This run uses the ASAP7 PDK with modified .lib files. The gates' delay, capacitance and power values were changed, so the results differ from those of the original ASAP7. The other PDK files (.lef, .gds, wire RC) are unchanged.

$ cat src/rtl/maquina_jornal_param.sv
// Newspaper vending controller with credit in quarter units (25 centavos).
// A session starts on inicio; coins add credit, product requests deduct
// their price and release one paper, and refund (requested or after an idle
// timeout) pays the credit back one coin per cycle, largest coin first.
//
// state   | meaning
// --------+-----------------------------------------------------------
// IDLE    | no session, credit held at zero, waiting for inicio
// ACEITA  | accepting coins and requests, idle timer running
// ENTREGA | one-cycle release of the latched product
// DEVOLVE | paying back credit, one coin per cycle, then back to IDLE
module maquina_jornal_param #(
    parameter int CW          = 5,
    parameter int VALOR_U     = 4,
    parameter int PRECO_JL    = 2,
    parameter int PRECO_JN    = 4,
    parameter int CREDITO_MAX = 16,
    parameter int TIMEOUT     = 8
) (
    input  logic          clk,
    input  logic          rst,
    input  logic          inicio,
    input  logic          c,
    input  logic          u,
    input  logic          jl,
    input  logic          jn,
    input  logic          dt,
    output logic          ljl,
    output logic          ljn,
    output logic          td,
    output logic          dev_u,
    output logic          dev_c,
    output logic          rej,
    output logic [CW-1:0] credito,
    output logic [2:0]    ea
);

    // Counter wide enough to hold TIMEOUT itself.
    localparam int TW = $clog2(TIMEOUT + 1);

    // Credit arithmetic is done one bit wider so a coin on top of a nearly
    // full register cannot wrap before the overflow compare.
    localparam logic [CW:0]   UM_W       = (CW+1)'(1);
    localparam logic [CW:0]   VALOR_W    = (CW+1)'(VALOR_U);
    localparam logic [CW:0]   PRECO_JL_W = (CW+1)'(PRECO_JL);
    localparam logic [CW:0]   PRECO_JN_W = (CW+1)'(PRECO_JN);
    localparam logic [CW:0]   MAX_W      = (CW+1)'(CREDITO_MAX);
    localparam logic [CW-1:0] UM_C       = CW'(1);
    localparam logic [TW-1:0] TMO_W      = TW'(TIMEOUT);
    localparam logic [TW-1:0] TMO_UM     = TW'(1);

    typedef enum logic [2:0] {
        ST_IDLE    = 3'd0,
        ST_ACEITA  = 3'd1,
        ST_ENTREGA = 3'd2,
        ST_DEVOLVE = 3'd3
    } estado_t;

    estado_t       ea_q, ea_d;
    logic [CW-1:0] credito_q, credito_d;
    logic [TW-1:0] tmo_q, tmo_d;
    logic          rej_q, rej_d;
    logic          prod_jn_q, prod_jn_d;

    logic [CW:0]   cred_x;
    logic [CW:0]   soma_c;
    logic [CW:0]   soma_u;
    logic [TW-1:0] tmo_inc;
    logic          evento;

    assign cred_x  = {1'b0, credito_q};
    assign soma_c  = cred_x + UM_W;
    assign soma_u  = cred_x + VALOR_W;
    assign tmo_inc = tmo_q + TMO_UM;
    assign evento  = dt | jn | jl | c | u;

    // State, credit, idle timer, reject pulse and latched product registers.
    always_ff @(posedge clk or negedge rst) begin
        if (!rst) begin
            ea_q      <= ST_IDLE;
            credito_q <= '0;
            tmo_q     <= '0;
            rej_q     <= 1'b0;
            prod_jn_q <= 1'b0;
        end else begin
            ea_q      <= ea_d;
            credito_q <= credito_d;
            tmo_q     <= tmo_d;
            rej_q     <= rej_d;
            prod_jn_q <= prod_jn_d;
        end
    end

    // Next-state logic: one accepted event per ACEITA cycle, in priority order.
    always_comb begin
        ea_d      = ea_q;
        credito_d = credito_q;
        tmo_d     = tmo_q;
        rej_d     = 1'b0;
        prod_jn_d = prod_jn_q;

        case (ea_q)
            ST_IDLE: begin
                credito_d = '0;
                tmo_d     = '0;
                if (inicio) begin
                    ea_d = ST_ACEITA;
                end
            end

            ST_ACEITA: begin
                // Any request, even an unaffordable one, counts as activity.
                tmo_d = evento ? '0 : tmo_inc;

                if (dt) begin
                    ea_d = ST_DEVOLVE;
                end else if (jn) begin
                    if (cred_x >= PRECO_JN_W) begin
                        credito_d = CW'(cred_x - PRECO_JN_W);
                        prod_jn_d = 1'b1;
                        ea_d      = ST_ENTREGA;
                    end
                end else if (jl) begin
                    if (cred_x >= PRECO_JL_W) begin
                        credito_d = CW'(cred_x - PRECO_JL_W);
                        prod_jn_d = 1'b0;
                        ea_d      = ST_ENTREGA;
                    end
                end else if (c) begin
                    if (soma_c <= MAX_W) begin
                        credito_d = soma_c[CW-1:0];
                    end else begin
                        rej_d = 1'b1;
                    end
                end else if (u) begin
                    if (soma_u <= MAX_W) begin
                        credito_d = soma_u[CW-1:0];
                    end else begin
                        rej_d = 1'b1;
                    end
                end else if (tmo_inc == TMO_W) begin
                    ea_d = ST_DEVOLVE;
                end
            end

            ST_ENTREGA: begin
                tmo_d = '0;
                ea_d  = ST_ACEITA;
            end

            ST_DEVOLVE: begin
                tmo_d = '0;
                if (cred_x >= VALOR_W) begin
                    credito_d = CW'(cred_x - VALOR_W);
                end else if (credito_q != '0) begin
                    credito_d = credito_q - UM_C;
                end else begin
                    ea_d = ST_IDLE;
                end
            end

            default: begin
                ea_d      = ST_IDLE;
                credito_d = '0;
                tmo_d     = '0;
                prod_jn_d = 1'b0;
            end
        endcase
    end

    // Release and change outputs decoded only from registered state and credit.
    always_comb begin
        ljl   = 1'b0;
        ljn   = 1'b0;
        td    = 1'b0;
        dev_u = 1'b0;
        dev_c = 1'b0;

        case (ea_q)
            ST_ENTREGA: begin
                ljl = ~prod_jn_q;
                ljn = prod_jn_q;
            end
            ST_DEVOLVE: begin
                td = 1'b1;
                if (cred_x >= VALOR_W) begin
                    dev_u = 1'b1;
                end else if (credito_q != '0) begin
                    dev_c = 1'b1;
                end
            end
            default: begin
            end
        endcase
    end

    assign rej     = rej_q;
    assign credito = credito_q;
    assign ea      = ea_q;

endmodule

$ cat config.mk
export PLATFORM = asap7
export DESIGN_NAME = maquina_jornal_param
export DESIGN_NICKNAME = d
export VERILOG_FILES = /design/src/rtl/maquina_jornal_param.sv
export SDC_FILE = /design/constraint.sdc
export NUM_CORES = 1
export LEC_CHECK = 0
export BC_NLDM_LIB_FILES = /design/modified/asap7sc7p5t_AO_RVT_FF_nldm_211120.lib /design/modified/asap7sc7p5t_INVBUF_RVT_FF_nldm_220122.lib /design/modified/asap7sc7p5t_OA_RVT_FF_nldm_211120.lib /design/modified/asap7sc7p5t_SIMPLE_RVT_FF_nldm_211120.lib /design/modified/asap7sc7p5t_SEQ_RVT_FF_nldm_220123.lib
export BUFFER_PORTS_ARGS = -buffer_cell BUFx2_ASAP7_75t_R
export CAP_MARGIN = 15
export CORE_AREA = 2 2 8.1 8.3
export CORNER = BC
export CTS_BUF_LIST = BUFx8_ASAP7_75t_R
export DETAILED_ROUTE_END_ITERATION = 6
export DIE_AREA = 0 0 10.1 10.3
export GPL_ROUTABILITY_DRIVEN = 0
export PLACE_DENSITY = 0.77
export SLEW_MARGIN = 20
export SYNTH_ARGS = -nofsm -noshare
export SYNTH_HDL_FRONTEND = slang
export SYNTH_SLANG_ARGS = --single-unit
export TNS_END_PERCENT = 100
$ cat constraint.sdc
# times in ps, capacitances in fF
create_clock -name clk -period 150 [get_ports clk]
set_clock_uncertainty 20 [all_clocks]
set_input_delay 15 -clock clk [delete_from_list [all_inputs] [get_ports clk]]
set_output_delay 15 -clock clk [all_outputs]
set_load 0.5 [all_outputs]
$ cat asap7_excerpts/config.mk
# Excerpt of asap7/config.mk
# A value set with ?= is a default, which the design's own settings replace.
export DONT_USE_CELLS          = *x1p*_ASAP7* *xp*_ASAP7*
export DONT_USE_CELLS          += SDF* ICG*
export IO_PLACER_H             ?= M4
export IO_PLACER_V             ?= M5
export PLACE_DENSITY ?= 0.60
export MIN_ROUTING_LAYER       ?= M2
export MIN_CLK_ROUTING_LAYER   ?= M4
export MAX_ROUTING_LAYER       ?= M7
$ cat asap7_excerpts/tech.lef
# Excerpt of asap7/lef/asap7_tech_1x_201209.lef
LAYER M1
  TYPE ROUTING ;
  DIRECTION VERTICAL ;
  PITCH 0.036 ;
  WIDTH 0.018 ;
END M1
LAYER M2
  TYPE ROUTING ;
  DIRECTION HORIZONTAL ;
  WIDTH 0.018 ;
  PITCH 0.045 0.036 ;
END M2
LAYER M3
  TYPE ROUTING ;
  DIRECTION VERTICAL ;
  PITCH 0.036 ;
  WIDTH 0.018 ;
END M3
LAYER M4
  TYPE ROUTING ;
  DIRECTION HORIZONTAL ;
  PITCH 0.048 ;
  WIDTH 0.024 ;
END M4
LAYER M5
  TYPE ROUTING ;
  DIRECTION VERTICAL ;
  PITCH 0.048 ;
  WIDTH 0.024 ;
END M5
LAYER M6
  TYPE ROUTING ;
  DIRECTION HORIZONTAL ;
  PITCH 0.064 ;
  WIDTH 0.032 ;
END M6
LAYER M7
  TYPE ROUTING ;
  DIRECTION VERTICAL ;
  PITCH 0.064 ;
  WIDTH 0.032 ;
  TYPE ROUTING ;
  DIRECTION VERTICAL ;
END M7
# Excerpt of asap7/lef/asap7sc7p5t_28_R_1x_220121a.lef
SITE asap7sc7p5t
  CLASS CORE ;
  SIZE 0.054 BY 0.270 ;
END asap7sc7p5t
$ cat asap7_excerpts/setRC.tcl
# Excerpt of asap7/setRC.tcl
# Resistance in kohm and capacitance in fF, per um of wire. Final timing uses extracted values instead.
set_layer_rc -layer M2 -resistance 4.62311E-02 -capacitance 1.84542E-01
set_layer_rc -layer M3 -resistance 3.63251E-02 -capacitance 1.53955E-01
set_layer_rc -layer M4 -resistance 2.03083E-02 -capacitance 1.89434E-01
set_layer_rc -layer M5 -resistance 1.93005E-02 -capacitance 1.71593E-01
set_layer_rc -layer M6 -resistance 1.18619E-02 -capacitance 1.76146E-01
set_layer_rc -layer M7 -resistance 1.25311E-02 -capacitance 1.47030E-01
set_wire_rc -signal -resistance 3.23151E-02 -capacitance 1.73323E-01
set_wire_rc -clock -resistance 5.13971E-02 -capacitance 1.44549E-01
$ cat asap7_excerpts/modified/cells.lib
/* modified .lib (not the original values) */
/* Excerpt of the modified library that the flow read. It holds, for a selection of cell families,
   the type with the most total area after synthesis (run 1). It also covers part of the worst setup
   path after synthesis (run 1). Some of that path's arcs have their delay table, with only the
   index points near the path's slews and loads. Of an arc's conditions, only those that set its
   delay on the path are kept. Further tables are examples, with their first few index points only.
   Units and nominal conditions, the same in each file, are given once. Everything else is left out.
   */
/* /design/modified/asap7sc7p5t_AO_RVT_FF_nldm_211120.lib (modified) */
library (asap7sc7p5t_AO_RVT_FF_nldm_211120) {
  delay_model : table_lookup;
  capacitive_load_unit (1,ff);
  leakage_power_unit : "1pW";
  time_unit : "1ps";
  voltage_unit : "1V";
  nom_voltage : 0.77;
  lu_table_template (delay_template_7x7_x1) {
    variable_1 : input_net_transition;
    variable_2 : total_output_net_capacitance;
  }
  cell (AO21x1_ASAP7_75t_R) {
    area : 0.08748;
    leakage_power () {
      value : 103.339;
    }
    pin (Y) {
      direction : output;
      function : "(A1 * A2) + (B)";
      timing () {
        related_pin : "A1";
        timing_sense : positive_unate;
        timing_type : combinational;
        cell_rise (delay_template_7x7_x1) {
          index_1 ("20, 40, 80");
          index_2 ("0.72, 1.44");
          values ( \
            "12.2912, 14.2362", \
            "13.9791, 15.9485", \
            "16.3119, 18.3377" \
          );
        }
      }
    }
    pin (A1) {
      direction : input;
      capacitance : 0.434006;
    }
    pin (A2) {
      direction : input;
      capacitance : 0.443921;
    }
    pin (B) {
      direction : input;
      capacitance : 0.444124;
    }
  }
  cell (AOI21x1_ASAP7_75t_R) {
    area : 0.11664;
    pin (Y) {
      direction : output;
      function : "(!A1 * !B) + (!A2 * !B)";
      timing () {
        related_pin : "A2";
        timing_sense : negative_unate;
        timing_type : combinational;
        cell_rise (delay_template_7x7_x1) {
          index_1 ("5, 10, 20");
          index_2 ("5.76, 11.52, 23.04");
          values ( \
            "17.1783, 29.4318, 53.9286", \
            "18.2017, 30.509, 54.9846", \
            "20.2801, 32.5695, 57.0324" \
          );
        }
      }
    }
    pin (A1) {
      direction : input;
      capacitance : 0.867853;
    }
    pin (A2) {
      direction : input;
      capacitance : 0.762839;
    }
    pin (B) {
      direction : input;
      capacitance : 0.869134;
    }
  }
}
/* /design/modified/asap7sc7p5t_INVBUF_RVT_FF_nldm_220122.lib (modified) */
library (asap7sc7p5t_INVBUF_RVT_FF_nldm_211120) {
  lu_table_template (delay_template_7x7_x1) {
    variable_1 : input_net_transition;
    variable_2 : total_output_net_capacitance;
  }
  power_lut_template (power_template_7x7_x1) {
    variable_1 : input_transition_time;
    variable_2 : total_output_net_capacitance;
  }
  cell (BUFx6f_ASAP7_75t_R) {
    area : 0.1458;
    leakage_power () {
      value : 396.614;
    }
    pin (Y) {
      direction : output;
      function : "A";
      timing () {
        related_pin : "A";
        timing_sense : positive_unate;
        timing_type : combinational;
        cell_fall (delay_template_7x7_x1) {
          index_1 ("10, 20, 40, 80");
          index_2 ("2.88, 5.76, 11.52");
          values ( \
            "15.2362, 17.0819, 20.2293", \
            "18.7423, 20.6166, 23.7063", \
            "23.7744, 25.7526, 28.9856", \
            "30.8328, 32.984, 36.461" \
          );
        }
      }
      internal_power () {
        related_pin : "A";
        rise_power (power_template_7x7_x1) {
          index_1 ("5, 10");
          index_2 ("2.88, 5.76, 11.52");
          values ( \
            "0.643741, 0.670044, 0.701091", \
            "0.628005, 0.652807, 0.674952" \
          );
        }
      }
    }
    pin (A) {
      direction : input;
      capacitance : 1.33316;
    }
  }
  cell (INVx1_ASAP7_75t_R) {
    area : 0.04374;
    leakage_power () {
      value : 58.383;
    }
    pin (Y) {
      direction : output;
      function : "!A";
      timing () {
        related_pin : "A";
        timing_sense : negative_unate;
        timing_type : combinational;
        cell_rise (delay_template_7x7_x1) {
          index_1 ("5, 10, 20");
          index_2 ("0.72, 1.44, 2.88");
          values ( \
            "4.99362, 6.89237, 10.6104", \
            "6.41468, 8.50924, 12.2106", \
            "8.42575, 11.208, 15.5921" \
          );
        }
      }
    }
    pin (A) {
      direction : input;
      capacitance : 0.540136;
    }
  }
}
/* /design/modified/asap7sc7p5t_OA_RVT_FF_nldm_211120.lib (modified) */
library (asap7sc7p5t_OA_RVT_FF_nldm_211120) {
  lu_table_template (delay_template_7x7_x1) {
    variable_1 : input_net_transition;
    variable_2 : total_output_net_capacitance;
  }
  power_lut_template (power_template_7x7_x1) {
    variable_1 : input_transition_time;
    variable_2 : total_output_net_capacitance;
  }
  cell (OA31x2_ASAP7_75t_R) {
    area : 0.2187;
    pin (Y) {
      direction : output;
      function : "(A1 * B1) + (A2 * B1) + (A3 * B1)";
      timing () {
        related_pin : "B1";
        timing_sense : positive_unate;
        timing_type : combinational;
        when : "(A1 * !A2 * !A3)";
        cell_rise (delay_template_7x7_x1) {
          index_1 ("5, 10");
          index_2 ("1.44, 2.88");
          values ( \
            "16.5151, 18.6993", \
            "17.3073, 19.4785" \
          );
        }
      }
    }
    pin (A1) {
      direction : input;
      capacitance : 0.947553;
    }
    pin (A2) {
      direction : input;
      capacitance : 0.951731;
    }
    pin (A3) {
      direction : input;
      capacitance : 1.12393;
    }
    pin (B1) {
      direction : input;
      capacitance : 0.539479;
    }
  }
  cell (OAI21x1_ASAP7_75t_R) {
    area : 0.11664;
    leakage_power () {
      value : 195.97;
    }
    pin (Y) {
      direction : output;
      function : "(!A1 * !A2) + (!B)";
      internal_power () {
        related_pin : "B";
        when : "(!A1 * A2)";
        rise_power (power_template_7x7_x1) {
          index_1 ("5, 10, 20");
          index_2 ("0.72, 1.44");
          values ( \
            "0.529031, 0.53926", \
            "0.516775, 0.522948", \
            "0.516921, 0.521606" \
          );
        }
      }
    }
    pin (A1) {
      direction : input;
      capacitance : 1.20203;
    }
    pin (A2) {
      direction : input;
      capacitance : 1.04655;
    }
    pin (B) {
      direction : input;
      capacitance : 1.33752;
    }
  }
}
/* /design/modified/asap7sc7p5t_SIMPLE_RVT_FF_nldm_211120.lib (modified) */
library (asap7sc7p5t_SIMPLE_RVT_FF_nldm_250407) {
  lu_table_template (delay_template_7x7) {
    variable_1 : input_net_transition;
    variable_2 : total_output_net_capacitance;
  }
  cell (AND4x1_ASAP7_75t_R) {
    area : 0.10206;
    cell_leakage_power : 71.8018;
    leakage_power () {
      value : 71.8018;
    }
    pin (Y) {
      direction : output;
      function : "(A * B * C * D)";
      timing () {
        related_pin : "A";
        timing_sense : positive_unate;
        timing_type : combinational;
        cell_rise (delay_template_7x7) {
          index_1 ("5, 10");
          index_2 ("0.72, 1.44");
          values ( \
            "13.895, 16.0013", \
            "14.7401, 16.8454" \
          );
        }
      }
    }
    pin (A) {
      direction : input;
      capacitance : 0.447161;
    }
    pin (B) {
      direction : input;
      capacitance : 0.417424;
    }
    pin (C) {
      direction : input;
      capacitance : 0.416235;
    }
    pin (D) {
      direction : input;
      capacitance : 0.428438;
    }
  }
  cell (NAND2x1_ASAP7_75t_R) {
    area : 0.08748;
    cell_leakage_power : 102.962;
    leakage_power () {
      value : 102.962;
    }
    pin (Y) {
      direction : output;
      function : "(!A) + (!B)";
      timing () {
        related_pin : "A";
        timing_sense : negative_unate;
        timing_type : combinational;
        cell_rise (delay_template_7x7) {
          index_1 ("5, 10, 20");
          index_2 ("0.72, 1.44");
          values ( \
            "7.98759, 10.0499", \
            "9.6758, 11.7504", \
            "12.6631, 15.1316" \
          );
        }
      }
    }
    pin (A) {
      direction : input;
      capacitance : 1.11135;
    }
    pin (B) {
      direction : input;
      capacitance : 1.11297;
    }
  }
  cell (NOR2x1_ASAP7_75t_R) {
    area : 0.08748;
    cell_leakage_power : 64.6808;
    leakage_power () {
      value : 64.6808;
    }
    pin (Y) {
      direction : output;
      function : "(!A * !B)";
      timing () {
        related_pin : "A";
        timing_sense : negative_unate;
        timing_type : combinational;
        cell_rise (delay_template_7x7) {
          index_1 ("5, 10");
          index_2 ("0.72, 1.44");
          values ( \
            "7.00172, 8.95111", \
            "8.25938, 10.271" \
          );
        }
      }
    }
    pin (A) {
      direction : input;
      capacitance : 1.00228;
    }
    pin (B) {
      direction : input;
      capacitance : 1.01585;
    }
  }
  cell (OR2x2_ASAP7_75t_R) {
    area : 0.08748;
    pin (Y) {
      direction : output;
      function : "(A) + (B)";
      timing () {
        related_pin : "B";
        timing_sense : positive_unate;
        timing_type : combinational;
        cell_fall (delay_template_7x7) {
          index_1 ("5, 10");
          index_2 ("1.44, 2.88");
          values ( \
            "13.3045, 15.3113", \
            "14.5269, 16.5372" \
          );
        }
      }
    }
    pin (A) {
      direction : input;
      capacitance : 0.574119;
    }
    pin (B) {
      direction : input;
      capacitance : 0.572042;
    }
  }
  cell (OR3x1_ASAP7_75t_R) {
    area : 0.08748;
    cell_leakage_power : 148.526;
    leakage_power () {
      value : 148.526;
    }
    pin (Y) {
      direction : output;
      function : "(A) + (B) + (C)";
    }
    pin (A) {
      direction : input;
      capacitance : 0.653695;
    }
    pin (B) {
      direction : input;
      capacitance : 0.613187;
    }
    pin (C) {
      direction : input;
      capacitance : 0.646268;
    }
  }
  cell (TIEHIx1_ASAP7_75t_R) {
    area : 0.04374;
    cell_leakage_power : 1.95455;
    leakage_power () {
      value : 1.95455;
    }
    pin (H) {
      direction : output;
      function : "1";
    }
  }
  cell (XNOR2x2_ASAP7_75t_R) {
    area : 0.16038;
    cell_leakage_power : 186.782;
    leakage_power () {
      value : 186.782;
    }
    pin (Y) {
      direction : output;
      function : "(A * B) + (!A * !B)";
      timing () {
        related_pin : "A";
        timing_sense : non_unate;
        timing_type : combinational;
        cell_rise (delay_template_7x7) {
          index_1 ("5, 10");
          index_2 ("1.44, 2.88, 5.76");
          values ( \
            "19.6985, 21.8526, 25.7198", \
            "20.7962, 22.9553, 26.8187" \
          );
        }
      }
    }
    pin (A) {
      direction : input;
      capacitance : 0.735923;
    }
    pin (B) {
      direction : input;
      capacitance : 0.689751;
    }
  }
}
/* /design/modified/asap7sc7p5t_SEQ_RVT_FF_nldm_220123.lib (modified) */
library (asap7sc7p5t_SEQ_RVT_FF_nldm_220123) {
  lu_table_template (delay_template_7x7) {
    variable_1 : input_net_transition;
    variable_2 : total_output_net_capacitance;
  }
  power_lut_template (passive_power_template_7x1) {
    variable_1 : input_transition_time;
  }
  cell (DFFASRHQNx1_ASAP7_75t_R) {
    area : 0.37908;
    leakage_power () {
      value : 263.126;
    }
    pin (QN) {
      direction : output;
      function : "IQN";
      timing () {
        related_pin : "CLK";
        timing_sense : non_unate;
        timing_type : rising_edge;
        cell_fall (delay_template_7x7) {
          index_1 ("5, 10, 20");
          index_2 ("0.72, 1.44, 2.88, 5.76");
          values ( \
            "30.3136, 33.5658, 38.808, 46.8036", \
            "31.5853, 34.8417, 40.0844, 48.0777", \
            "33.9111, 37.1623, 42.4123, 50.4059" \
          );
        }
      }
    }
    pin (CLK) {
      direction : input;
      capacitance : 0.442774;
      internal_power () {
        when : "(!D * !RESETN * !SETN * !QN)";
        rise_power (passive_power_template_7x1) {
          index_1 ("5, 10");
          values ( \
            "0.485025, 0.478007" \
          );
        }
      }
    }
    pin (D) {
      direction : input;
      capacitance : 0.548618;
    }
    pin (RESETN) {
      direction : input;
      capacitance : 0.70656;
    }
    pin (SETN) {
      direction : input;
      capacitance : 1.02472;
    }
    ff (IQN,IQNN) {
      clear : "!SETN";
      clocked_on : "CLK";
      next_state : "!D";
      preset : "!RESETN";
    }
  }
}
The following results are with the modified .lib, not the original.
# Word level (Yosys, flattened, before mapping)
# Index checks and enable logic that the tools add are counted.
classes:
  order_cmp: 4
  reduce_logical: 6
  bitwise: 7
  n_mux: 48
  n_eq_ne: 21
  n_addsub: 6
op_table:
  columns: ["op", "n"]
  rows:
  - ["5-bit two-way mux", 11]
  - ["5-bit inequality test, second input constant", 7]
  - ["3-bit two-way mux", 11]
  - ["1-bit two-way mux", 21]
  - ["8-bit AND reduction", 2]
  - ["5-bit case mux with 3 select lines", 1]
  - ["6-bit by 5-bit <= comparator with 1-bit output, second input constant", 2]
  - ["3-bit inequality test, second input constant", 4]
  - ["3-bit case mux with 4 select lines", 1]
  - ["4-bit two-way mux", 2]
  - ["2-bit inequality test, second input constant", 4]
  - ["4-bit inequality test, second input constant", 2]
  - ["5-bit by 1-bit adder with 6-bit output, second input constant", 1]
  - ["5-bit by 3-bit adder with 6-bit output, second input constant", 1]
  - ["3-bit by 2-bit == test with 1-bit output, second input constant", 2]
  - ["5-bit by 2-bit >= comparator with 1-bit output, second input constant", 1]
  - ["5-bit by 3-bit >= comparator with 1-bit output, second input constant", 1]
  - ["5-bit AND reduction", 1]
  - ["5-bit nonzero test", 1]
  - ["5-bit by 1-bit subtractor with 5-bit output, second input constant", 1]
  - ["5-bit by 2-bit subtractor with 5-bit output, second input constant", 1]
  - ["5-bit by 3-bit subtractor with 5-bit output, second input constant", 1]
  - ["4-bit by 1-bit adder with 4-bit output, second input constant", 1]
  - ["4-bit == test, second input constant", 1]
  - ["6 further kinds", 11]
word_totals:
  wordCells: 97
  in_bits: 8
  regBits: 14
  out_inout_bits: 14

# Depth between registers and ports, before layout
# Gate-level depths: netlist (run 1).
logic_depth:
  depth_word: 9
  depth_mapped: 7
  mapped_depth_nobuf: 5

# Worst setup path before layout (run 1)
# Ideal clock, no wire load.
synth_timing:
  path_type: "register to register"
  from: "register ea_q[1], in the netlist ea[1]"
  to: "register credito_q[1], in the netlist credito[1]"
  required_time_ps: 117.9
  setup_time_ps: 12.1
  setup_slack_ps: -19.4
  arrival_time_ps: 137.3
  path_buffers: 1
  period_less_slack_ps: 169.4
  stages_incl_launch_ff: 7
  cell_sequence: "DFFASRHQNx1 BUFx6f OR2x2 AO21x2 AOI21x1 AO21x1 OA31x2"
synth_via:
  elab_chain_cells: 3
  word_cells_on_any_way: 13
  classes_between: "eq/ne: 10; mux: 1; bitwise: 1; reduce/logical: 1"
synth_rtl:
  columns: ["element", "line", "source"]
  rows:
  - ["start, declared", "59", "estado_t ea_q, ea_d;"]
  - ["start signal, assigned", "80", "ea_q <= ST_IDLE;"]
  - ["start signal, assigned", "86", "ea_q <= ea_d;"]
  - ["3-bit by 1-bit == test with 1-bit output / 3-bit by 2-bit == test with 1-bit output (equally long branches)", "102", "case (ea_q)"]
  - ["5-bit inequality test (no source line) (tied with other cells)", null, null]
  - ["8-bit AND reduction (no source line)", null, null]
  - ["end signal, assigned", "87", "credito_q <= credito_d;"]
  - ["end, declared", "60", "logic [CW-1:0] credito_q, credito_d;"]
# Parallel ways exist; a longest one is shown, timed or not.
# A chain may end at the register's enable or synchronous reset.

# Worst setup path after layout (run 1)
layout_timing:
  from: "register credito_q[3], in the netlist credito[3]"
  to: "output dev_c"
layout_via:
  elab_chain_cells: 4
  word_cells_on_any_way: 5
  classes_between: "order compare: 1; mux: 3; reduce/logical: 1"
layout_rtl:
  columns: ["element", "line", "source"]
  rows:
  - ["parallel branches: the longest is 2 deep, another holds 5-bit by 3-bit >= comparator with 1-bit output", null, null]
  - ["1-bit two-way mux *", "186", "if (cred_x >= VALOR_W) begin"]
  - ["1-bit two-way mux *", "179", "case (ea_q)"]
  - ["end, declared", "32", "output logic dev_c,"]
# Mark *: on every way between the ends.

# Cells and area after synthesis (run 1), for the excerpt's cell types
synth_cells_by_type:
  columns: ["cell", "n", "total_area_um2"]
  rows:
  - ["DFFASRHQNx1", 13, 4.928]
  - ["OAI21x1", 8, 0.933]
  - ["BUFx6f", 5, 0.729]
  - ["AND4x1", 7, 0.714]
  - ["AO21x1", 8, 0.700]
  - ["NOR2x1", 7, 0.612]
  - ["OR3x1", 7, 0.612]
  - ["NAND2x1", 5, 0.437]
  - ["OR2x2", 5, 0.437]
  - ["INVx1", 9, 0.394]
  - ["AOI21x1", 3, 0.350]
  - ["XNOR2x2", 2, 0.321]
  - ["OA31x2", 1, 0.219]
  - ["TIEHIx1", 1, 0.044]
  - ["other types (21)", 62, 6.357]
  - ["all cells", 143, 17.788]

# Slew, load and delay along the worst setup path after synthesis (run 1)
# Ideal clock, no wire load.
synth_launch:
  path_type: "register to register"
  launch_clock_arrival_ps: 0.0
synth_path_arcs:
  columns: ["cell", "pins", "edges", "input_slew_ps", "load_fF", "arc_delay_ps"]
  rows:
  - ["DFFASRHQNx1", "CLK -> QN", "rise -> fall", 0.0, 2.37, 35.7]
  - ["BUFx6f", "A -> Y", "fall -> fall", 20.0, 5.16, 20.2]
  - ["OR2x2", "B -> Y", "fall -> fall", 9.3, 2.10, 15.3]
  - ["AO21x2", "B -> Y", "fall -> fall", 7.9, 2.53, 17.4]
  - ["AOI21x1", "A2 -> Y", "fall -> rise", 9.1, 6.77, 20.2]
  - ["AO21x1", "A1 -> Y", "rise -> rise", 36.8, 0.54, 13.2]
  - ["OA31x2", "B1 -> Y", "rise -> rise", 6.2, 0.55, 15.3]
synth_capture:
  arrival_time_ps: 137.3
  required_time_ps: 117.9
  setup_slack_ps: -19.4

The following results are with the modified .lib, not the original.
==> impl_metrics.json, run 1 <==
{
  "status": "finished, violations left",
  "violations": "negative setup slack",
  "grt_max_degree": 14,
  "finalCriticalPeriod_ps": 182,
  "io_buffers": 20,
  "peakVddDrop_mv": 17.7,
  "final_antenna_net_count": 0,
  "min_path_type": "input pin to register",
  "die_w_um": 10.1,
  "syn_area_per_cell_um2": 0.124,
  "rows": 22,
  "grt_usage": 0.0601,
  "drc": 0,
  "dpl.cell_count": 230,
  "p_comb_frac": 0.751,
  "fin_util": 0.729,
  "cts-buffers-inserted": 3,
  "drv_cap": 0,
  "rsz0062_at_grt": "yes",
  "core_um2": 35.9,
  "htreeDepth": 1,
  "p_sw_uw": 576,
  "hold_depth": 4,
  "cp-start-kind": "register",
  "hold_end": "credito[1]",
  "initial_core_util": 0.495,
  "post-place-ws_ps": -23.0,
  "synth_top_flop_cell": "DFFASRHQNx1",
  "cellInternalPower_uw": 1140,
  "seq_area_um2": 4.93,
  "hold_viol": 0,
  "vias": 1735,
  "p_leak_uw": 0.0253,
  "synthArstFlopShare": 1.00,
  "cts_sinks": 13,
  "grt_pass1_vias": 1592,
  "clk-insertion-delay-late_ps": 37,
  "netlist_area_um2": 17.8,
  "die_h_um": 10.3,
  "final_cells": 268,
  "yosys.area.top_type": "DFFASRHQNx1",
  "drtIter0Drc": 22,
  "wl_per_cell_um": 1.97,
  "num-fill-cells": 152,
  "clk_path_buf_depth": 2,
  "cts_tree": "built",
  "drive_gt1_frac": 0.549,
  "synth_warnings": 1,
  "via_per_inst": 6.47,
  "critPathRequiredTime_ps": 115,
  "worstSetupEndpointType": "primary output",
  "postLayoutSetupSlackWorst_ps": -31.7,
  "clkTransAtPathRegs_ps": 10,
  "dieArea_um2": 104,
  "synth_top_area_frac": 0.277,
  "final_nets": 233,
  "path_class": "register to primary output",
  "r2r_start": "credito[2]",
  "multi_input_area_um2": 10.8,
  "grt_pass1_wl_um": 809,
  "slew_violations": 0,
  "hold_slack_ps": 2.24,
  "netlist-cell-type-count": 35,
  "r2r_end": "credito[3]",
  "insertedDiodeCount": 0,
  "p_clk_frac": 0.079,
  "grt-ovfl-total": 0,
  "finalPower_uw": 1720,
  "switching_share": 0.335,
  "ys_seq_area_frac": 0.277,
  "setup_violations": 25,
  "fmax_mhz": 5500,
  "reg2reg_slack_ps": -30,
  "wirelength_um": 528,
  "powerDensity_mw_per_mm2": 65600,
  "hp-start": "c",
  "synth_area_leaders": "DFFASRHQNx1 (28%), OAI21x1 (5.2%), BUFx6f (4.1%)",
  "root_buffer": "BUFx8",
  "dr.pass1.iters": 4,
  "worst_pin_slew_ps": 44.1,
  "crit_fanout": 5,
  "synthCells": 143,
  "cp.arrival_ps": 147,
  "io-pin-count": 22,
  "hpwl_um": 329,
  "reg2reg_depth": 7,
  "ys_ff_latch": 13,
  "power_frac_seq": 0.170,
  "max_slew_margin": 0.862,
  "syn_to_final_growth_pct": 47.3,
  "period_share": 1.21
}
[logic make-up (layout without fill, tap and decap cells)]
logic type      count (synthesis)  count (layout)  share of synthesized area
xor+xnor                        3               3                     0.0270
buf+inv                        28              96                      0.126
compound gates                 39              40                      0.243
flops                          13              13                      0.277
other cells                     2              14                    0.00492
simple gates                   58              58                      0.322
[area by class of cell]
cell class	count	share of cell area
Timing Repair Buffer	77	0.273
Clock inverter	1	0.00167
Tap cell	44	0.0490
Inverter	14	0.0317
Tie cell	14	0.0234
Clock buffer	3	0.0200
Sequential cell	13	0.188
Timing Repair inverter	1	0.00223
Multi-Input combinational cell	101	0.411
[timing repair]
action | 4_1_cts | 5_1_grt
resized for setup | 20 | 13
hold buffers | 10 | 0
gates cloned | 1 | 1
endpoints found under the hold margin | 20 | 0
setup buffers | 18 | 4
pin swaps | 14 | 9
setup endpoints to repair | 20 | 25
[worst max-delay path: stages (launching register included)]
cell	delay, ps
DFFASRHQNx1	44
AND3x2	21
BUFx6f	15
OA211x2	15
BUFx3	13
[state kept, by name, indices dropped and copies added, names as in the netlist]
signal / cells
credito: 5
rej: 1
ea: 2
tmo_q: 4
prod_jn_q: 1
[Yosys cell counts, types with 5 or more instances]
cell and count:
DFFASRHQNx1 13, OR3x1 7, OA21x2 7, OR2x2 5, AO21x1 8, NOR2x1 7, AND4x1 7, OA211x2 5
AND2x2 8, AND3x1 8, NAND2x1 5, BUFx6f 5, INVx1 9, OAI21x1 8
[layer usage]
metal	GRT usage	up-vias	routed length, um
M1	-	651	-
M2	0.125	909	169
M3	0.125	157	271
M4	0.0186	18	67
M5	0.0218	0	19
M6	0	0	0
M7	0	-	0
[metrics by stage]
stage / TNS (ps) / cell area, um2
after floorplan: -89.7 / 18.3
after global placement: -143 / 21.8
after detailed placement: -168 / 21.8
after CTS: -320 / 25.2
after global routing: -464 / 26.2
final: -404 / 26.2
[how the worst max path moves through the flow]
stage                     from          to  slack [ps]  cells after the start
global placement    credito[2]   prod_jn_q         -20                      5
finish              credito[3]       dev_c         -32                      4
global route        credito[3]       dev_c         -34                      4
detailed placement  credito[2]  credito[1]         -23                      5
floorplan                ea[1]  credito[1]         -19                      6
CTS                 credito[2]       dev_c         -32                      4
[power groups by stage]
stage          Clock, uW  Combinational, uW  Sequential [uW]
3_3_place_gp           0                910              322
4_1_cts              137               1160              290
6_report             136               1290              292
3_5_place_dp           0                918              324
5_1_grt              142               1320              293
2_1_floorplan          0                766              274
[cell usage in the layout, fill, tap and decap left out, types with 2 or more instances in the layout]
master       instances
AO21x1               8
AND3x1               8
AO32x1               4
OR3x1                7
NOR2x1               7
AND5x1               2
BUFx2               19
AO21x2               2
OA211x2              5
INVx2                5
AND2x2               6
BUFx6f              12
OR4x1                3
TIEHIx1             13
OAI21x1              8
AND4x1               7
BUFx8                3
AND2x4               2
XNOR2x2              2
NAND2x1              5
OA21x2               7
INVx3                2
BUFx3               46
INVx1                7
NAND3x1              2
OR2x2                5
DFFASRHQNx1         13
AOI21x1              4
Power figures use the tool's default switching activity.
==> inputs of run 2 (changes only) <==
--- a/config.mk
+++ b/config.mk
@@ -15,4 +15,5 @@
 export DIE_AREA = 0 0 10.1 10.3
 export GPL_ROUTABILITY_DRIVEN = 0
+export HOLD_SLACK_MARGIN = 12.0
 export PLACE_DENSITY = 0.77
 export SLEW_MARGIN = 20
==> constraint.sdc (replaced) <==
# times in ps, capacitances in fF
create_clock -name clk -period 150 [get_ports clk]
set_clock_uncertainty 20 [all_clocks]
set_input_delay 45 -clock clk [delete_from_list [all_inputs] [get_ports clk]]
set_output_delay 45 -clock clk [all_outputs]
set_load 0.5 [all_outputs]
The following results are with the modified .lib, not the original.
==> run 2 against run 1 <==
  * Clock-buffer cell count stayed put
  * Setup slack got worse by 19 ps
  * Critical path depth shrank 1
  * Register-to-register slack got worse by 8 ps
  * Largest power group unchanged
  * Largest cell class unchanged
  * The run still ends with negative setup slack unresolved
  * Wire length shrank 11%
  * Hold slack gained 14 ps
  * Critical endpoint unchanged
==> impl_metrics.json, run 2 (synthesis gave the netlist of run 1 again) <==
{
  "postLayoutSetupSlackWorst_ps": -51.1,
  "path_class": "register to primary output",
  "p_leak_uw": 0.0243,
  "die_h_um": 10.3,
  "slew_violations": 0,
  "grt_pass1_wl_um": 738,
  "grt_util_m3": 0.107,
  "initial_core_util": 0.495,
  "violations": "negative setup slack",
  "clk-insertion-delay-late_ps": 38,
  "max_slew_margin": 0.854,
  "via_per_inst": 6.65,
  "grt_pass1_vias": 1534,
  "hold_viol": 0,
  "wirelength_um": 472,
  "cp.arrival_ps": 136,
  "final_common_cell": "BUFx3",
  "io_buffers": 20,
  "grt_use_m2": 0.117,
  "p_comb_frac": 0.744,
  "drtIter0Drc": 17,
  "crit_fanout": 3,
  "drive_gt1_frac": 0.529,
  "seq_area_um2": 4.93,
  "min_path_type": "register to register",
  "most-common-layout-cells": "BUFx3 (34), DFFASRHQNx1 (13), TIEHIx1 (13)",
  "final_nets": 215,
  "critPathRequiredTime_ps": 85,
  "cts-buffers-inserted": 3,
  "fmax_mhz": 4970,
  "hpwl_um": 330,
  "multi_input_area_um2": 11.2,
  "setup_violations": 26,
  "drv_cap": 0,
  "post-place-ws_ps": -37.0,
  "p_clk_frac": 0.083,
  "final_antenna_net_count": 0,
  "worst_path_max_delay_cell": "DFFASRHQNx1",
  "io-pin-count": 22,
  "clk_path_buf_depth": 2,
  "die_w_um": 10.1,
  "final_cells": 250,
  "vias": 1662,
  "groute.layer.m4.usage": 0.0158,
  "num-fill-cells": 190,
  "dr.pass1.iters": 3,
  "worst_pin_slew_ps": 46.8,
  "powerDensity_mw_per_mm2": 64900,
  "cellInternalPower_uw": 1090,
  "syn_to_final_growth_pct": 42.9,
  "top_usage_layer": "M2",
  "htreeDepth": 1,
  "dieArea_um2": 104,
  "cp_cell_sequence": "AND3x4, OA211x2, BUFx3",
  "core_um2": 35.9,
  "rsz0062_at_grt": "yes",
  "power_frac_seq": 0.173,
  "cp-start-kind": "register",
  "peakVddDrop_mv": 16.6,
  "grt_usage": 0.0543,
  "cts_sinks": 13,
  "status": "finished, violations left",
  "insertedDiodeCount": 0,
  "root_buffer": "BUFx8",
  "hp-start": "tmo_q[2]",
  "cts_tree": "built",
  "period_share": 1.34,
  "r2r_start": "credito[2]",
  "switching_share": 0.338,
  "grt_max_degree": 14,
  "clkTransAtPathRegs_ps": 11,
  "largest_reg_flops": 5,
  "max_stage_delay_ps": 44,
  "grt-ovfl-total": 0,
  "crit_start": "credito[4]",
  "rows": 22,
  "finalCriticalPeriod_ps": 201,
  "drc": 0,
  "wl_per_cell_um": 1.89,
  "dpl.cell_count": 227,
  "p_sw_uw": 558,
  "worstSetupEndpointType": "primary output"
}
## run 2: layout make-up
type                            count  area share
Tie cell                           14      0.0241
Tap cell                           44      0.0505
Inverter                           14      0.0356
Clock inverter                      1     0.00172
Clock buffer                        3      0.0207
Sequential cell                    13       0.194
Timing Repair Buffer               60       0.231
Multi-Input combinational cell    101       0.442
## run 2: worst max-delay path: cells and delay by family, from the launching register on
kind	cells	cell delay, ps
DFF	1	44
buffers and inverters	1	14
AOI/OAI and AO/OA	1	20
and+or+nand+nor	1	19
## run 2: stage by stage
stage	area [um2]	hold WS, ps	utilization	total power (uW)	TNS, ps
floorplan	18.6	11.0	-	1040	-122
global placement	21.6	15.7	0.600	1210	-335
detailed placement	21.6	16.1	0.600	1220	-365
CTS	24.9	16.0	0.693	1600	-676
global route	25.4	16.9	0.707	1690	-770
finish	25.4	16.1	0.707	1650	-704
## run 2: repair_timing
item | in CTS | in global routing
cloned | 1 | 0
pin swaps | 14 | 4
endpoints found under the setup margin | 22 | 26
resized for setup | 37 | 8
endpoints found under the hold margin | 15 | 0
hold buffers | 3 | 0
setup buffers | 15 | 2
## run 2: final timing paths
kind                       cells past startpoint  slack, ps          to
setup / recovery                               3        -51       dev_c
hold / removal                                 2         16    tmo_q[2]
setup reg to reg                               7        -38  credito[4]
hold reg to reg                                2         16    tmo_q[2]
max in group asynchronous                      3         77   prod_jn_q
min in group asynchronous                      3         23  credito[3]
## run 2: power groups by stage
stage                     clock network (uW)  registers, uW  logic [uW]
after floorplan                            0            274         769
after global placement                     0            312         899
after detailed placement                   0            314         911
after CTS                                135            283        1180
after global routing                     141            288        1260
final                                    136            286        1230
## run 2: layer usage
layer / wire length [um] / part of all wire
M5: 20 / 0.042
M6: 0 / 0
M7: 0 / 0
M4: 60 / 0.13
M3: 233 / 0.49
M2: 157 / 0.33
==> inputs of run 3 (changes only) <==
GPL_ROUTABILITY_DRIVEN = default   (was 0)
PLACE_DENSITY = 0.74   (was 0.77)
clock period = 240 ps   (was 150 ps; I/O delays follow)
The following results are with the modified .lib, not the original.
==> run 3 against run 2 <==
  * The run now ends clean
  * Non-clock buffer count is 32 lower
  * Sequential power decreased by 38%
  * Combinational power decreased by 56%
  * Clock-buffer cell count stayed put
  * Die area unchanged
  * Wire length fell by 18%
  * Total power decreased by 51%
  * Sequential share of layout area grew 4.3 points
  * Hold slack better by 1.5 ps
  * Critical path depth rose by 1
  * Flip-flop and latch count stayed put
  * Clock power shrank 38%
  * Critical path type unchanged
==> impl_metrics.json, run 3 (synthesis gave the netlist of run 1 again) <==
{
  "io-pin-count": 22,
  "worstSetupEndpointType": "primary output",
  "p_leak_uw": 0.0172,
  "r2r_start": "credito[1]",
  "final_common_cell": "BUFx2",
  "reg2reg_depth": 6,
  "setup_violations": 0,
  "cp.arrival_ps": 137,
  "fin_area_um2": 20.8,
  "p_clk_frac": 0.105,
  "status": "finished, final reports clean",
  "peakVddDrop_mv": 7.60,
  "syn_to_final_growth_pct": 17.0,
  "cts_hold_buf": 0,
  "drtIter0Drc": 46,
  "cp-start-kind": "register",
  "grt_pass1_wl_um": 623,
  "insertedDiodeCount": 0,
  "dpl.cell_count": 210,
  "crit_fanout": 7,
  "cp_cell_sequence": "OR2x2, INVx2, OA211x2, BUFx2",
  "tns_ps": 0,
  "hold_end": "tmo_q[2]",
  "power_frac_seq": 0.219,
  "final_nets": 182,
  "cts_sinks": 13,
  "hold_viol": 0,
  "path_class": "register to primary output",
  "r2r_end": "credito[1]",
  "clkTransAtPathRegs_ps": 10,
  "cts-resized-gates": 0,
  "period_share": 0.955,
  "rows": 22,
  "max_stage_delay_ps": 38,
  "grt-ovfl-total": 0,
  "die_w_um": 10.1,
  "finalPower_uw": 803,
  "grt_max_degree": 14,
  "worst_pin_slew_ps": 44.4,
  "initial_core_util": 0.495,
  "cp_num_buf_inv": 2,
  "p_comb_frac": 0.676,
  "grt_pass1_vias": 1316,
  "largest_reg_flops": 5,
  "cts-buffers-inserted": 3,
  "die_h_um": 10.3,
  "hpwl_um": 298,
  "switching_share": 0.357,
  "critPathRequiredTime_ps": 148,
  "wirelength_um": 386,
  "slew_violations": 0,
  "place_area_um2": 20.0,
  "max_slew_margin": 0.861,
  "hold_depth": 2,
  "reg2reg_slack_ps": 64,
  "finalCriticalPeriod_ps": 229,
  "wl_per_cell_um": 1.78,
  "worst_path_max_delay_cell": "DFFASRHQNx1",
  "dr.pass1.iters": 3,
  "clk_path_buf_depth": 2,
  "via_per_inst": 6.59,
  "drv_cap": 0,
  "p_sw_uw": 287,
  "cellInternalPower_uw": 516,
  "fmax_mhz": 4360,
  "postLayoutSetupSlackWorst_ps": 10.8,
  "post-place-ws_ps": 25.5,
  "dieArea_um2": 104,
  "drive_gt1_frac": 0.405,
  "root_buffer": "BUFx8",
  "rsz0062_at_grt": "no",
  "clk-insertion-delay-late_ps": 37,
  "hp-start": "tmo_q[2]",
  "io_buffers": 20,
  "final_antenna_net_count": 0,
  "htreeDepth": 1,
  "vias": 1429,
  "most-common-layout-cells": "BUFx2 (20), DFFASRHQNx1 (13), TIEHIx1 (13)",
  "cp_top_family": "flip-flops",
  "place_congestion": 0.508,
  "min_path_type": "register to register",
  "drc": 0,
  "core_um2": 35.9,
  "grt_usage": 0.0460,
  "final_cells": 217,
  "cts_tree": "built",
  "powerDensity_mw_per_mm2": 38600
}
==> run 3: changes by cell type in the layout (fill, tap and decap cells not counted), moves of 3 or more <==
cell    before  now
BUFx3       34    8
BUFx6f      12    0
BUFx2       11   20
INVx1        6   10
BUFx4f       3    0
INVx3        3    0
==> run 3: how the worst max path moves through the flow <==
stage | from | end | slack, ps | cells after the start
finish | ea[1] | dev_c | 11 | 4
CTS | ea[1] | dev_c | 12 | 4
global placement | jl | credito[1] | 28 | 6
global route | ea[1] | dev_c | 8 | 4
floorplan | jn | credito[1] | 40 | 7
detailed placement | jl | credito[1] | 26 | 6
==> run 3: per-layer routing <==
| layer | track usage | vias to the layer above | wire length [um] |
|---|---|---|---|
| M6 | 0 | 0 | 0 |
| M5 | 0.0187 | 0 | 14 |
| M1 | - | 547 | - |
| M7 | 0 | - | 0 |
| M4 | 0.0126 | 13 | 37 |
| M2 | 0.0941 | 772 | 133 |
| M3 | 0.0965 | 97 | 201 |
==> run 3: power groups by stage <==
stage          logic, uW  clock network (uW)  registers (uW)
2_1_floorplan        479                   0             171
3_3_place_gp         515                   0             184
3_5_place_dp         517                   0             185
4_1_cts              541                84.4             176
5_1_grt              563                87.3             178
6_report             543                84.2             176
==> run 3: worst register-to-register path, stage by stage, from the launching register on <==
cell and delay (ps):
DFFASRHQNx1 35, BUFx3 23, AND2x2 16, AO21x2 18
AOI21x1 23, AO21x1 15, OA31x2 16
==> run 3: through the flow <==
step            util  hold slack (ps)
6_report       0.579             17.5
5_1_grt        0.579             18.4
4_1_cts        0.579             17.8
3_5_place_dp   0.556             17.5
3_3_place_gp   0.556             16.5
2_1_floorplan      -             19.9
==> run 3: final cells by class <==
| class | count | area [um2] |
|---|---|---|
| fill | 226 | 15.1 |
| multi-input combinational | 100 | 10.5 |
| sequential | 13 | 4.93 |
| timing repair buffer | 28 | 2.16 |
| tap | 44 | 1.28 |
| inverter | 14 | 0.729 |
| tie | 14 | 0.612 |
| clock buffer | 3 | 0.525 |
| clock inverter | 1 | 0.0437 |
==> run 3: timing repair <==
action	4_1_cts	5_1_grt
endpoints found under the hold margin	0	0
setup buffers	3	0
endpoints found under the setup margin	2	0
